<file path="config.mk">
export PLATFORM = asap7
export DESIGN_NAME = ws2812_decoder
export DESIGN_NICKNAME = d
export VERILOG_FILES = /design/src/rtl/ws2812_pkg.sv /design/src/rtl/ws2812_pulse_meter.sv /design/src/rtl/ws2812_decoder.sv
export SDC_FILE = /design/constraint.sdc
export NUM_CORES = 1
export LEC_CHECK = 0
export BUFFER_PORTS_ARGS = -buffer_cell BUFx4_ASAP7_75t_R
export CELL_PAD_IN_SITES_DETAIL_PLACEMENT = 1
export CELL_PAD_IN_SITES_GLOBAL_PLACEMENT = 1
export CORE_MARGIN = 1.2
export CORE_UTILIZATION = 51
export CORNER = TC
export CTS_CLUSTER_SIZE = 14
export DETAILED_ROUTE_END_ITERATION = 7
export PLACE_DENSITY = 0.88
export SLEW_MARGIN = 0
export SYNTH_ARGS = -nofsm -noshare
export SYNTH_HDL_FRONTEND = slang
export SYNTH_SLANG_ARGS = --single-unit
</file>
<file path="constraint.sdc">
# times in ps, capacitances in fF
create_clock -name CLOCK_27 -period 830 [get_ports CLOCK_27]
set_clock_uncertainty 5 [all_clocks]
set_input_delay 83 -clock CLOCK_27 [delete_from_list [all_inputs] [get_ports CLOCK_27]]
set_output_delay 83 -clock CLOCK_27 [all_outputs]
set_load 10 [all_outputs]
</file>
<file path="src/rtl/ws2812_pkg.sv">
// rtl/ws2812_pkg.sv - shared WS2812 state encodings, default timing and counter helper
package ws2812_pkg;

   typedef enum logic [1:0] {
      SYNC = 2'd0,
      IDLE = 2'd1,
      HIGH = 2'd2,
      LOW  = 2'd3
   } ws_state_t;

   localparam int CNT_W  = 12;

   // Nominal cycle counts at 27 MHz
   localparam int T0H    = 11;
   localparam int T0L    = 23;
   localparam int T1H    = 22;
   localparam int T1L    = 12;
   localparam int TRESET = 1350;

   function automatic logic [CNT_W-1:0] sat_inc(input logic [CNT_W-1:0] v);
      return (&v) ? v : v + CNT_W'(1);
   endfunction

endpackage

</file>
<file path="src/rtl/ws2812_pulse_meter.sv">
// rtl/ws2812_pulse_meter.sv - din synchronizer, edge detect and saturating high/low run-length counters
module ws2812_pulse_meter
   import ws2812_pkg::*;
(
   input  logic             i_clk,
   input  logic             i_rst,
   input  logic             i_din,
   output logic             o_level,
   output logic             o_rise,
   output logic             o_fall,
   output logic [CNT_W-1:0] o_high_cnt,
   output logic [CNT_W-1:0] o_low_cnt
);

   logic             r_sync1;
   logic             r_sync2;
   logic             r_prev;
   logic [CNT_W-1:0] r_high_cnt;
   logic [CNT_W-1:0] r_low_cnt;

   // Counters hold the number of samples seen at the current level before this cycle
   always_ff @(posedge i_clk) begin
      if (i_rst) begin
         r_sync1    <= 1'b0;
         r_sync2    <= 1'b0;
         r_prev     <= 1'b0;
         r_high_cnt <= '0;
         r_low_cnt  <= '0;
      end else begin
         r_sync1 <= i_din;
         r_sync2 <= r_sync1;
         r_prev  <= r_sync2;
         if (r_sync2) begin
            r_high_cnt <= r_prev ? sat_inc(r_high_cnt) : CNT_W'(1);
            r_low_cnt  <= '0;
         end else begin
            r_low_cnt  <= r_prev ? CNT_W'(1) : sat_inc(r_low_cnt);
         end
      end
   end

   assign o_level    = r_sync2;
   assign o_rise     = r_sync2 & ~r_prev;
   assign o_fall     = ~r_sync2 & r_prev;
   assign o_high_cnt = r_high_cnt;
   assign o_low_cnt  = r_low_cnt;

endmodule

</file>
<file path="src/rtl/ws2812_decoder.sv">
// rtl/ws2812_decoder.sv - WS2812 line decoder: bit FSM, pixel shift register and frame accounting
module ws2812_decoder
   import ws2812_pkg::*;
#(
   parameter int CLK_FRE      = 27_000_000,
   parameter int BIT_THRESH   = 16,
   parameter int GLITCH_MIN   = 3,
   parameter int HIGH_MAX     = 40,
   parameter int RESET_CYCLES = TRESET,
   parameter int MAX_LEDS     = 12
)
(
   input  logic        CLOCK_27,
   input  logic        reset,
   input  logic        din,
   output logic [23:0] pixel_data,
   output logic        pixel_valid,
   output logic [7:0]  pixel_index,
   output logic        frame_done,
   output logic [7:0]  frame_len,
   output logic        bit_error
);

   // A zero gap length falls back to 50 us derived from the clock frequency
   localparam int LP_GAP_RAW = (RESET_CYCLES > 0) ? RESET_CYCLES : CLK_FRE / 20_000;
   localparam logic [CNT_W-1:0] LP_GAP    = (LP_GAP_RAW > 4095) ? '1 : CNT_W'(LP_GAP_RAW);
   localparam logic [CNT_W-1:0] LP_THRESH = CNT_W'(BIT_THRESH);
   localparam logic [CNT_W-1:0] LP_GMIN   = CNT_W'(GLITCH_MIN);
   localparam logic [CNT_W-1:0] LP_HMAX   = CNT_W'(HIGH_MAX);
   localparam logic [7:0]       LP_MAXL   = (MAX_LEDS > 255) ? 8'hFF : 8'(MAX_LEDS);

   logic             w_level;
   logic             w_rise;
   logic             w_fall;
   logic [CNT_W-1:0] w_high_cnt;
   logic [CNT_W-1:0] w_low_cnt;

   ws_state_t        r_state;
   ws_state_t        w_next;
   logic             w_take_bit;
   logic             w_glitch;
   logic             w_overlong;
   logic             w_frame_end;
   logic             w_bit;
   logic [23:0]      w_word;

   logic [22:0]      r_shift;
   logic [4:0]       r_bit_cnt;
   logic [7:0]       r_pix_cnt;
   logic             r_over;

   ws2812_pulse_meter u_meter (
      .i_clk      (CLOCK_27),
      .i_rst      (reset),
      .i_din      (din),
      .o_level    (w_level),
      .o_rise     (w_rise),
      .o_fall     (w_fall),
      .o_high_cnt (w_high_cnt),
      .o_low_cnt  (w_low_cnt)
   );

   assign w_bit  = (w_high_cnt > LP_THRESH);
   assign w_word = {r_shift, w_bit};

   always_ff @(posedge CLOCK_27) begin
      if (reset) r_state <= SYNC;
      else       r_state <= w_next;
   end

   always_comb begin
      w_next      = r_state;
      w_take_bit  = 1'b0;
      w_glitch    = 1'b0;
      w_overlong  = 1'b0;
      w_frame_end = 1'b0;
      case (r_state)
         SYNC: if (!w_level && w_low_cnt >= LP_GAP) w_next = IDLE;
         IDLE: if (w_rise) w_next = HIGH;
         HIGH: begin
            if (w_high_cnt >= LP_HMAX) begin
               w_overlong = 1'b1;
               w_next     = SYNC;
            end else if (w_fall) begin
               if (w_high_cnt < LP_GMIN) begin
                  // A glitch before any data leaves the decoder outside a frame
                  w_glitch = 1'b1;
                  w_next   = (r_bit_cnt == 5'd0 && r_pix_cnt == 8'd0) ? IDLE : LOW;
               end else begin
                  w_take_bit = 1'b1;
                  w_next     = LOW;
               end
            end
         end
         LOW: begin
            if (w_rise) begin
               w_next = HIGH;
            end else if (w_low_cnt >= LP_GAP) begin
               w_frame_end = 1'b1;
               w_next      = IDLE;
            end
         end
         default: w_next = SYNC;
      endcase
   end

   always_ff @(posedge CLOCK_27) begin
      if (reset) begin
         pixel_data  <= '0;
         pixel_valid <= 1'b0;
         pixel_index <= '0;
         frame_done  <= 1'b0;
         frame_len   <= '0;
         bit_error   <= 1'b0;
         r_shift     <= '0;
         r_bit_cnt   <= '0;
         r_pix_cnt   <= '0;
         r_over      <= 1'b0;
      end else begin
         pixel_valid <= 1'b0;
         frame_done  <= 1'b0;
         bit_error   <= 1'b0;
         if (w_take_bit) begin
            r_shift <= w_word[22:0];
            if (r_bit_cnt == 5'd23) begin
               r_bit_cnt <= '0;
               r_pix_cnt <= (&r_pix_cnt) ? r_pix_cnt : r_pix_cnt + 8'd1;
               if (r_pix_cnt < LP_MAXL) begin
                  pixel_valid <= 1'b1;
                  pixel_data  <= w_word;
                  pixel_index <= r_pix_cnt;
               end else if (!r_over) begin
                  bit_error <= 1'b1;
                  r_over    <= 1'b1;
               end
            end else begin
               r_bit_cnt <= r_bit_cnt + 5'd1;
            end
         end
         if (w_glitch) bit_error <= 1'b1;
         if (w_overlong || w_frame_end) begin
            r_shift   <= '0;
            r_bit_cnt <= '0;
            r_pix_cnt <= '0;
            r_over    <= 1'b0;
         end
         if (w_overlong) bit_error <= 1'b1;
         if (w_frame_end) begin
            frame_done <= 1'b1;
            frame_len  <= r_pix_cnt;
            if (r_bit_cnt != 5'd0) bit_error <= 1'b1;
         end
      end
   end

endmodule
</file>
=== Yosys cells after proc, flatten, opt, wreduce, memory -nomap -nowiden ===
Cells that the tools add are included.

* Divide/modulo/power cells: 0
* Multiplexer cells: 37
* Bitwise logic cells: 8
* Reductions and logical operators: 20
* Add/sub/neg operators: 4
* Order comparisons: 5
* Multiply operators: 0
* Shift-type cells: 0
* Equality and inequality tests: 10

{| class="wikitable"
|+ Operators with widths
! kind !! count
|-
| two-way mux 1 bit || 25
|-
| adder 12 x 1 -> 12 bit, second input constant || 2
|-
| two-way mux 12 bit || 2
|-
| AND reduction 12 bit || 2
|-
| two-way mux 2 bit || 8
|-
| >= comparator 12 x 11 -> 1 bit, second input constant || 1
|-
| >= comparator 12 x 6 -> 1 bit, second input constant || 1
|-
| greater-than comparator 12 x 5 -> 1 bit, second input constant || 1
|-
| < comparator 12 x 2 -> 1 bit, second input constant || 1
|-
| AND reduction 3 bit || 3
|-
| adder 8 x 1 -> 8 bit, second input constant || 1
|-
| logical NOT 8 bit || 1
|-
| < comparator 8 x 4 -> 1 bit, second input constant || 1
|-
| one-hot mux 2 bit (4 select lines) || 1
|-
| AND reduction 8 bit || 1
|-
| != test 3 x 2 -> 1 bit, second input constant || 2
|-
| inverter 1 bit || 6
|-
| OR reduction 3 bit || 2
|-
| adder 5 x 1 -> 5 bit, second input constant || 1
|-
| equality test 5 bit, second input constant || 1
|-
| logical NOT 5 bit || 1
|-
| two-way mux 5 bit || 1
|-
| nonzero test 5 bit || 1
|-
| equality test 2 bit, second input constant || 2
|-
| 11 further kinds || 16
|}

* Memories: 0
* Input port bits: 3
* Memory bits (writable): 0
* Output and inout port bits: 43
* Bits in registers: 109
* Word-level logic and storage cells: 101
* Bits in latches: 0
* Bits in read-only memories: 0

=== Depth between registers and ports, before layout ===
Gate-level depths: netlist of the first run.

* Depth in word-level cells: 10
* Mapped depth: 9
* Mapped depth without buffers: 6

=== Hierarchy ===
A second synthesis of the first run with hierarchy kept.

* Cells, all modules: 586
* Area total of the unflattened synthesis: 74.489 um^2

{| class="wikitable"
|+ By module, submodules not included
! module !! area each (um^2) !! sequential area each (um^2) !! cells an instance !! times used
|-
| ws2812_decoder || 53.888 || 23.911 || 423 || 1
|-
| ws2812_pulse_meter || 20.602 || 7.873 || 163 || 1
|}

=== Worst setup path after synthesis of the first run ===
Ideal clock, no wire load.

* Path kind: register to register
* Start point: register r_state[0]
* End point: register pixel_data[13]
* Library setup time: 20.1 ps
* Period minus slack after synthesis: 325.1 ps
* Stages on the path, launching flop included: 8
* Arrival time: 300.0 ps
* Required time: 804.9 ps
* Slack: 504.9 ps
* Buffers on the path: 1
* Cells stage by stage: DFFHQNx1 INVx1 OR5x1 OR3x1 OR3x1 BUFx2 NAND2x1 OA211x2

* Longest elaborated chain between the ends: 3

{| class="wikitable"
|+ Ends and longest elaborated chain
! element !! RTL line !! source
|-
| start: declaration || ws2812_decoder.sv:38 || <nowiki>ws_state_t r_state;</nowiki>
|-
| start signal: assignment || ws2812_decoder.sv:68 || <nowiki>else r_state <= w_next;</nowiki>
|-
| equality test 2 bit || ws2812_decoder.sv:77 || <nowiki>case (r_state)</nowiki>
|-
| two-way mux 1 bit || ws2812_decoder.sv:77 ||
|-
| AND reduction 3 bit (no line) || - ||
|-
| end signal: assignment || ws2812_decoder.sv:130 || <nowiki>pixel_data <= w_word;</nowiki>
|-
| end: declaration || ws2812_decoder.sv:16 || <nowiki>output logic [23:0] pixel_data,</nowiki>
|}

No other way between the ends.
A chain may end at the register's enable or synchronous reset.

=== Worst setup path in the final report of the first run ===
* Start point: register u_meter.r_high_cnt[5], in the netlist u_meter.o_high_cnt[5]
* End point: register pixel_data[19]

* Longest elaborated chain between the ends: 6
* Elaborated cells between the ends (all ways): 7
* Classes of those cells: order compare (2); mux (4); reduce/logical (1)

{| class="wikitable"
|+ Ends and longest elaborated chain
! element !! RTL line !! source
|-
| start: declaration || ws2812_pulse_meter.sv:18 || <nowiki>logic [CNT_W-1:0] r_high_cnt;</nowiki>
|-
| start signal: assignment || ws2812_pulse_meter.sv:34 || <nowiki>r_high_cnt <= r_prev ? sat_inc(r_high_cnt) : CNT_W'(1);</nowiki>
|-
| < comparator 12 x 2 -> 1 bit || ws2812_decoder.sv:85 || <nowiki>if (w_high_cnt < LP_GMIN) begin</nowiki>
|-
| two-way mux 1 bit || ws2812_decoder.sv:85 ||
|-
| two-way mux 1 bit || ws2812_decoder.sv:84 || <nowiki>end else if (w_fall) begin</nowiki>
|-
| two-way mux 1 bit * || ws2812_decoder.sv:81 || <nowiki>if (w_high_cnt >= LP_HMAX) begin</nowiki>
|-
| two-way mux 1 bit * || ws2812_decoder.sv:77 ||
|-
| AND reduction 3 bit (no line) * || - ||
|}

Mark *: on every way between the ends. The rest lies on a longest branch, timed or not.

==> summary.txt, run 1 <==
Clock tree
  – CTS Buf Count: 9
  – CTS Hold Bufs: 0
  – Clock Root Buffer: BUFx4
  – Sink Count: 109
  – CTS tree: done
  – Clock Path Buffers: 2
  – Worst-path clk slew: 29 ps
  – Gates resized, CTS repair: 0
  – Setup Buffers After CTS: 0
  – H-Tree Depth: 3
  – Clock latency on the worst-skew pair: 68 ps

Routing
  – Pre-Repair DR Iteration Count: 3
  – Top routing layer used: M5
  – DRT M2 WL: 507 microns
  – Vias per cell: 6.848
  – Initial DRC count: 128
  – Final ANT Viol Nets: 0
  – Avg WL per Cell: 1.815 microns
  – Routed wire length on M3: 595 microns
  – Routed WL: 1.198 mm
  – Drt drc: 0
  – M4 wire len: 55 microns
  – Routed via count: 4520

Setup path
  – Critical path startpoint category: register
  – Critical Path Sink Type: register
  – Worst path required time: 879 ps
  – RR Startpoint: u_meter.o_high_cnt[5]$_SDFFE_PP0P_
  – Crit path kind: register to register
  – Arrival @ worst endpoint: 445 ps
  – Worst-path maximum fanout: 48
  – Crit path launch: u_meter.o_high_cnt[5]$_SDFFE_PP0P_

Job
  – Max cap viols: 0

Run status
  – Status: finished clean

Timing
  – TNS Setup: 0 ps
  – Rel. slew slack: 47.88%
  – Final hold viol count: 0
  – RSZ-0062 raised after global routing: false
  – Worst Max-Slew Pin Slew: 166.8 ps
  – Slew Limit Fails: 0
  – Crit share post-route: 47.82%
  – Post-route minimum period: 396.9 ps
  – Achievable frequency: 2519 MHz
  – Final setup vio count: 0

Power and ir drop
  – PwrDens: 3150 nW/um^2
  – Leakage: 0.07880 uW
  – Maximum vdd drop: 0.001188 V

Place
  – RePlAce Congestion: 0.5227
  – Placed cell area: 75.38 sq um
  – DP HPWL: 850.1 microns
  – Port Buffers: 45

Floorplan
  – Starting Density: 52.09%
  – CORE AREA: 136.0 sq um
  – Die area: 201.3 sq um
  – # rows: 43
  – Die X: 14.19 microns
  – # IOs: 46
  – Die H: 14.19 microns

Synth
  – Yosys reg bits: 109
  – Yosys warning count: 1
  – Syn nets: 547
  – Sequential fraction of the synthesis area: 44.85%
  – Mapped Cells: 544
  – Post-synth cell types: 34
  – Synth Area per Inst: 0.1303 sq um
  – Mapped Area: 70.87 sq um

Hold path
  – HP Start: reset
  – Hold WC Path Type: input port to register

GRT
  – Total global routing track utilization: 7.594%
  – Number of global-route vias before repair: 4508
  – Largest net degree at the start of global routing: 50
  – Total gr overflow: 0
  – First-pass GRT wire length: 2.026 mm

Cells and area
  – Ant diodes: 0
  – Fillcell total: 944
  – Final Cell Area: 77.03 sq um
  – Multi-input gate area: 32.28 sq um
  – P&R area growth vs syn: 8.682%
  – Sequential Area: 31.78 sq um
  – Layout Nets: 572
  – Share of cells above drive strength 1: 32.23%
-- cell usage after synthesis --
cell type    n  share of area [%]
NAND3x1      2               0.45
DFFHQNx1   109                 45
XNOR2x2      4               0.91
AND3x2       1               0.14
AND2x2      19                2.3
AND5x1       1               0.16
AO33x2       1               0.21
NOR2x1      10                1.2
AO32x1       1               0.16
NOR3x1       3               0.68
AOI211x1     2               0.49
OR4x1       10                1.4
NAND2x1     70                8.6
XOR2x1       2               0.49
INVx1       89                5.5
XOR2x2       5                1.1
OA31x2       1               0.31
AO221x1      1               0.21
AOI21x1      6               0.99
BUFx2       24                2.5
OA33x2       1               0.21
OA21x2      10                1.4
OR5x1       10                1.6
INVx2        1              0.082
OR4x2        2               0.33
OA211x2     68                 11
AND3x1      21                2.6
BUFx6f       4               0.82
OAI21x1     13                2.1
AND4x1      10                1.4
AO21x1       6               0.74
OR3x1       23                2.8
OR2x2        8               0.99
BUFx3        6               0.74
-- cell usage in the layout (no fill, tap or decap), drive strengths merged, types with 2 or more instances in the layout --
cell,count
AND2,19
OAI21,13
AO21,6
OA21,10
AOI211,2
AND3,22
AOI21,6
XOR2,7
OR2,8
OR4,12
NAND2,70
OA211,68
AND4,10
OR5,10
OR3,23
NAND3,2
NOR3,3
INV,92
NOR2,10
DFFHQN,109
XNOR2,4
BUF,62
-- power by group --
| part | internal (uW) | switching (uW) |
|---|---|---|
| clock network | 31.8 | 49.3 |
| logic | 1.92 | 3.75 |
| registers | 155 | 0.953 |
| total | 189 | 54.0 |
-- cell families (layout without fill, tap and decap cells) --
group | Yosys count | after routing | share of synthesized area, %
buffers and inverters | 124 | 154 | 9.607
XOR/XNOR | 11 | 11 | 2.530
AND/OR/NAND/NOR | 190 | 190 | 24.93
AO/OA/AOI/OAI | 110 | 110 | 18.08
flip-flops | 109 | 109 | 44.85
-- critical path, cell delays in order, from the launching register on --
cell and delay, ps:
DFFHQNx1 84, AOI21x1 27, OR5x1 54, OR3x1 42
OR3x1 33, BUFx3 47, NAND2x1 29, OA211x2 31
-- sequential cells by signal (all words and copies together), names as in the netlist --
name                cells
r_state                 2
u_meter.o_low_cnt      12
r_shift                23
frame_len               8
u_meter.r_sync1         1
pixel_data             24
r_bit_cnt               5
frame_done              1
pixel_valid             1
pixel_index             8
r_pix_cnt               8
bit_error               1
r_over                  1
u_meter.o_level         1
u_meter.o_high_cnt     12
u_meter.r_prev          1
-- per-stage QoR --
stage,util [%],setup WS [ps],std cells,power [uW],hold slack [ps]
finish,56.62,433.1,660,242.6,33.85
global route,56.62,422.9,660,248.4,28.91
CTS,56.62,431.8,660,243.7,31.41
detailed placement,55.41,433.1,644,168.5,47.12
global placement,55.41,438.2,644,168.4,46.23
floorplan,-,504.9,544,167.9,43.82
-- path summary, 6_finish.rpt --
| kind | end | slack, ps | cells past startpoint |
|---|---|---|---|
| hold / removal | u_meter.o_high_cnt[9]$_SDFFE_PP0P_ | 34 | 2 |
| setup reg to reg | pixel_data[19]$_SDFFE_PP0P_ | 433 | 7 |
| setup / recovery | pixel_data[19]$_SDFFE_PP0P_ | 433 | 7 |
| hold reg to reg | u_meter.o_level$_SDFF_PP0_ | 43 | 1 |
-- per-layer routing --
layer,vias up,GRT usage (%)
M7,-,0
M6,0,0
M5,0,2.756
M4,40,1.717
M3,133,15.55
M2,2472,16.93
M1,1875,-
-- layout make-up --
cell class,count,area share [%]
clock inverters,2,0.2461
well taps,86,3.256
clock buffers,14,1.893
flip-flops and latches,109,41.26
inverters,90,5.130
multi-input cells,311,41.91
repair buffers,48,6.303
No activity file was read; power rests on OpenSTA's default activity.
==> inputs of run 2 (changes only) <==
Settings changed: ABC_AREA set to 1, CORE_UTILIZATION 51 to 43, PLACE_DENSITY 0.88 to 0.8.
Clock period 830 ps to 323 ps, I/O delays scaled along.
==> summary.txt, run 2 <==
Routing
  – Routed WL: 1.469 mm
  – M4 wire len: 85 microns
  – Routed via count: 5330
  – Pre-Repair DR Iteration Count: 4
  – Routed wire length on M3: 739 microns
  – Vias per cell: 6.278
  – Avg WL per Cell: 1.730 microns
  – Top routing layer used: M5
  – Final ANT Viol Nets: 0
  – Drt drc: 0
  – DRT M2 WL: 617 microns
  – Initial DRC count: 107

Timing
  – Worst Max-Slew Pin Slew: 176.4 ps
  – Final hold viol count: 0
  – Post-route minimum period: 318.7 ps
  – Final setup vio count: 0
  – Setup ws final: 4.297 ps
  – Rel. slew slack: 44.88%
  – Crit share post-route: 98.67%
  – Achievable frequency: 3138 MHz
  – Slew Limit Fails: 0

Cells and area
  – Post-route insts no fill: 849
  – Multi-input gate area: 43.38 sq um
  – Largest reg by FF count: pixel_data
  – Share of cells above drive strength 1: 28.97%
  – Final Cell Area: 93.06 sq um
  – Fillcell total: 1298
  – P&R area growth vs syn: 11.79%
  – Most frequent cells in the layout: INVx1 (117), DFFHQNx1 (108), NAND2x1 (69)
  – Largest regs: pixel_data x24, r_shift x23
  – Sequential Area: 31.80 sq um
  – Commonest non-fill, non-tap cell in the layout: INVx1
  – Layout Nets: 747
  – Largest register FFs: 24
  – Ant diodes: 0

Synth
  – Yosys top cell by area: DFFHQNx1
  – Yosys warning count: 1
  – Async set-reset flop share out of synthesis: 0%
  – Top cells by count, synth: INVx1 (118), DFFHQNx1 (109), NAND2x1 (69)
  – Mapped Cells: 682
  – Most used DFF post-synth: DFFHQNx1
  – Yosys reg bits: 109
  – Adder-cell share of the synthesized area: 0%
  – Syn nets: 685
  – Mapped Area: 83.25 sq um
  – Count leader, synth: INVx1
  – Post-synth cell types: 31
  – Main combinational cell family by area after synthesis: simple AND/OR/NAND/NOR gates
  – Sequential fraction of the synthesis area: 38.18%
  – XOR/XNOR Fraction of Synth Area: 2.697%
  – Synth Area per Inst: 0.1221 sq um
  – Synth area leaders: DFFHQNx1 (38%), AOI21x1 (8.8%), NAND2x1 (7.3%)
  – Simple-gate portion of the synthesized area: 29.42%
  – Compound-Gate Fraction of Synth Area: 19.98%
  – Yosys top cell area share: 38.18%

Setup path
  – Worst path required time: 372 ps
  – Crit-path cells: NAND2x1, NOR2x1, INVx1, NOR2x2, NOR2x2, BUFx8, INVx2, OR4x1, AOI21x1
  – Critical Path Sink Type: register
  – RR Startpoint: u_meter.o_high_cnt[3]$_SDFFE_PP0P_
  – Reg-to-reg endpoint: r_bit_cnt[4]$_SDFFE_PP0P_
  – WP buf/inv: 3
  – Crit path kind: register to register
  – FF-to-FF setup slack: 4 ps
  – Arrival @ worst endpoint: 368 ps
  – Worst-path maximum fanout: 47
  – Critical path startpoint category: register
  – Critical path depth in cells: 9
  – Reg2Reg Depth: 9
  – Critical Path Max Stage Delay: 70 ps
  – CP most frequent cell: NOR2x2
  – Largest delay share family, worst path: simple AND/OR/NAND/NOR gates
  – Slowest library cell on the worst path: DFFHQNx1

Clock tree
  – Clock latency on the worst-skew pair: 68 ps
  – Worst-path clk slew: 31 ps
  – CTS Buf Count: 9
  – H-Tree Depth: 3
  – Sink Count: 109
  – Clock Path Buffers: 2
  – Clock Root Buffer: BUFx4
  – CTS tree: done

Floorplan
  – Die X: 16.31 microns
  – # rows: 50
  – CORE AREA: 186.6 sq um
  – Die H: 16.31 microns
  – Die area: 266.1 sq um
  – # IOs: 46
  – Starting Density: 44.61%

GRT
  – Total gr overflow: 0
  – Largest net degree at the start of global routing: 48
  – First-pass GRT wire length: 2.518 mm
  – Total global routing track utilization: 7.094%
  – Number of global-route vias before repair: 5377

Place
  – Placed cell count: 821
  – RePlAce Congestion: 0.5338
  – DP HPWL: 1.088 mm
  – Port Buffers: 45
  – Placed cell area: 90.21 sq um
  – Setup slack at placement: -3.386 ps

Hold path
  – Hold endpoint: u_meter.r_sync1$_SDFF_PP0_
  – HP Start: din
  – Hold Path Cell Cnt: 4
  – Hold WC Path Type: input port to register

Power and ir drop
  – Maximum vdd drop: 0.002662 V
  – Leakage: 0.09505 uW
  – PwrDens: 6979 nW/um^2

Run status
  – Status: finished clean

Job
  – Max cap viols: 0
[run 2: changes by cell type after synthesis, sizes merged, moves of 21 or more]
cell   before  now
AND2       19   46
AO21        6   46
AOI21       6   63
INV        90  124
NOR2       10   73
OA21       10   31
OA211      68    0
OR3        23    2
[run 2: worst reg2reg max path, stage delays in order (launching register included)]
cell,delay (ps)
DFFHQNx1,70
NAND2x1,24
NOR2x1,21
INVx1,20
NOR2x2,22
NOR2x2,16
BUFx8,36
INVx2,41
OR4x1,38
AOI21x1,13
[run 2: timing repair]
item / CTS / global route
gates cloned: 0 / 0
hold buffers: 2 / 0
endpoints found under the hold margin: 1 / 0
endpoints found under the setup margin: 1 / 2
setup buffers: 2 / 8
gates resized for setup: 1 / 2
pin swaps: 0 / 1
[run 2: layer usage]
metal  GRT usage (%)  up-vias
M1                 -     2237
M2             15.86     2914
M3             14.58      147
M4             2.555       32
M5             1.366        0
M6                 0        0
M7                 0        -
[run 2: worst max-delay path by stage]
stage | slack (ps) | to | from
after floorplan | 35 | pixel_data[10]$_SDFFE_PP0P_ | u_meter.o_high_cnt[10]$_SDFFE_PP0P_
after global routing | -1 | r_bit_cnt[4]$_SDFFE_PP0P_ | u_meter.o_high_cnt[3]$_SDFFE_PP0P_
after global placement | 2 | r_bit_cnt[4]$_SDFFE_PP0P_ | u_meter.o_high_cnt[11]$_SDFFE_PP0P_
after CTS | 2 | r_bit_cnt[4]$_SDFFE_PP0P_ | u_meter.o_high_cnt[5]$_SDFFE_PP0P_
final | 4 | r_bit_cnt[4]$_SDFFE_PP0P_ | u_meter.o_high_cnt[3]$_SDFFE_PP0P_
after detailed placement | -3 | r_bit_cnt[4]$_SDFFE_PP0P_ | u_meter.o_high_cnt[11]$_SDFFE_PP0P_
[run 2: kinds of logic (layout without fill, tap and decap cells)]
group	Yosys count	in the layout
simple gates	251	251
xor+xnor	14	14
flops	109	109
buf+inv	150	217
compound gates	158	158
[run 2: through the flow]
step	power [uW]	util, %	hold slack, ps	TNS, ps
2_1_floorplan	444.0	-	30.10	0
3_3_place_gp	447.6	48.34	45.28	0
3_5_place_dp	448.1	48.34	46.53	-3.386
4_1_cts	653.9	49.44	15.56	0
5_1_grt	667.1	49.87	12.93	-1.374
6_report	649.5	49.87	18.54	0
[run 2: layout make-up]
cell class              count  area share, %
well taps                 100          3.133
clock buffers              14          1.661
multi-input cells         423          46.61
inverters                 124          5.985
flip-flops and latches    109          34.17
clock inverters             2         0.1880
repair buffers             77          8.256
[run 2: report_power, final]
group	leakage [uW]	internal, uW	switching (uW)
logic	0.0690	9.59	20.0
clock network	0.00210	88.7	130
registers	0.0239	399	2.61
total	0.0951	497	152
==> inputs of run 3 (changes only) <==
Settings changed: SETUP_SLACK_MARGIN set to 15.0.
==> summary.txt, run 3 (same netlist as run 2, synthesis figures left out) <==
Place
  – Port Buffers: 45
  – RePlAce Congestion: 0.5338
  – Placed cell count: 821
  – Setup slack at placement: -3.386 ps
  – DP HPWL: 1.088 mm

GRT
  – Total global routing track utilization: 7.107%
  – Most Crowded Layer GR: M2
  – Number of global-route vias before repair: 5389
  – M3 Resource Use GR: 14.62%
  – Total gr overflow: 0
  – Grt M4 use: 2.555%
  – Largest net degree at the start of global routing: 48
  – GR Layer Usage M2: 15.87%
  – First-pass GRT wire length: 2.523 mm

Floorplan
  – Starting Density: 44.61%
  – Die area: 266.1 sq um
  – CORE AREA: 186.6 sq um
  – Die X: 16.31 microns
  – Die H: 16.31 microns
  – # IOs: 46
  – # rows: 50

Hold path
  – Hold Path Cell Cnt: 4
  – Hold WC Path Type: input port to register

Timing
  – TNS Setup: 0 ps
  – Setup ws final: 16.79 ps
  – Achievable frequency: 3266 MHz
  – Crit share post-route: 94.80%
  – Final hold viol count: 0
  – Final setup vio count: 0
  – Rel. slew slack: 40.49%
  – Post-route minimum period: 306.2 ps
  – Hold_ws: 18.50 ps
  – Slew Limit Fails: 0
  – Worst Max-Slew Pin Slew: 190.4 ps
  – RSZ-0062 raised after global routing: true

Routing
  – Final ANT Viol Nets: 0
  – Initial DRC count: 98
  – Pre-Repair DR Iteration Count: 3
  – Vias per cell: 6.227
  – Routed wire length on M3: 749 microns
  – Drt drc: 0
  – DRT M2 WL: 617 microns
  – Avg WL per Cell: 1.716 microns
  – Routed WL: 1.476 mm
  – M4 wire len: 84 microns
  – Routed via count: 5355

Cells and area
  – Ant diodes: 0
  – Most frequent cells in the layout: INVx1 (117), DFFHQNx1 (108), NAND2x1 (67)
  – Post-route insts no fill: 860
  – Largest register FFs: 24
  – Largest reg by FF count: pixel_data
  – Share of cells above drive strength 1: 30.39%
  – Commonest non-fill, non-tap cell in the layout: INVx1
  – Multi-input gate area: 43.58 sq um
  – Sequential Area: 31.80 sq um
  – P&R area growth vs syn: 13.27%
  – Fillcell total: 1310
  – Layout Nets: 758
  – Largest regs: pixel_data x24, r_shift x23

Job
  – Max cap viols: 0

Setup path
  – Critical path depth in cells: 9
  – Critical Path Max Stage Delay: 69 ps
  – Reg2Reg Depth: 9
  – WP buf/inv: 3
  – Slowest library cell on the worst path: DFFHQNx1
  – Worst path required time: 372 ps
  – Arrival @ worst endpoint: 356 ps
  – Largest delay share family, worst path: simple AND/OR/NAND/NOR gates
  – Critical Path Sink Type: register
  – CP most frequent cell: NOR2x2
  – Crit path kind: register to register
  – Critical path startpoint category: register
  – Crit-path cells: NAND2x1, NOR2x1, INVx1, NOR2x2, NOR2x2, BUFx12f, INVx2, OR4x1, AOI21x1
  – Worst-path maximum fanout: 47

Clock tree
  – Worst-path clk slew: 30 ps
  – CTS Buf Count: 9
  – Clock latency on the worst-skew pair: 68 ps
  – Clock Path Buffers: 2
  – Clock Root Buffer: BUFx4
  – H-Tree Depth: 3
  – Sink Count: 109
  – CTS tree: done

Power and ir drop
  – Tot Pwr: 649.5 uW
  – Leakage: 0.09777 uW
  – PwrDens: 6887 nW/um^2
  – Maximum vdd drop: 0.002648 V

Run status
  – Status: finished clean
## run 3: worst paths after layout
check	start	end	slack [ps]
worst max-delay path	u_meter.o_high_cnt[3]$_SDFFE_PP0P_	r_bit_cnt[4]$_SDFFE_PP0P_	17
worst min register to register	u_meter.r_sync1$_SDFF_PP0_	u_meter.o_level$_SDFF_PP0_	43
worst max register to register	u_meter.o_high_cnt[3]$_SDFFE_PP0P_	r_bit_cnt[4]$_SDFFE_PP0P_	17
worst min-delay path	din	u_meter.r_sync1$_SDFF_PP0_	19
## run 3: cell type report
class	instances	area share (%)
clock buffers	14	1.639
clock inverters	2	0.1855
inverters	124	5.921
multi-input cells	423	46.21
flip-flops and latches	109	33.72
well taps	100	3.092
repair buffers	88	9.230
## run 3: report_power, final
part           total [uW]  leakage, uW  switching, uW  internal [uW]
Combinational        30.3       0.0717           20.1           10.1
Clock                 218      0.00210            129           88.7
Sequential            401       0.0239           2.64            399
## run 3: repair_timing
item,in CTS,in global routing
setup endpoints to repair,37,49
hold buffers,2,0
endpoints found under the hold margin,1,0
pin swaps,0,5
setup buffers,4,17
gates cloned,0,0
resized for setup,4,7
## run 3: worst min-delay path: stages
cell and delay [ps]:
BUFx2 15, BUFx4 24, BUFx2 19, AND2x2 19
## run 3: layer usage
layer  up-vias  part of all wire [%]
M1        2259                     -
M2        2931                    42
M3         135                    51
M4          30                   5.7
M5           0                   1.7
M6           0                     0
M7           -                     0
## run 3: through the flow
| stage | cell area (sq um) | util (%) |
|---|---|---|
| 3_3_place_gp | 90.21 | 48.34 |
| 6_report | 94.30 | 50.53 |
| 5_1_grt | 94.30 | 50.53 |
| 2_1_floorplan | 83.25 | - |
| 3_5_place_dp | 90.21 | 48.34 |
| 4_1_cts | 92.51 | 49.57 |
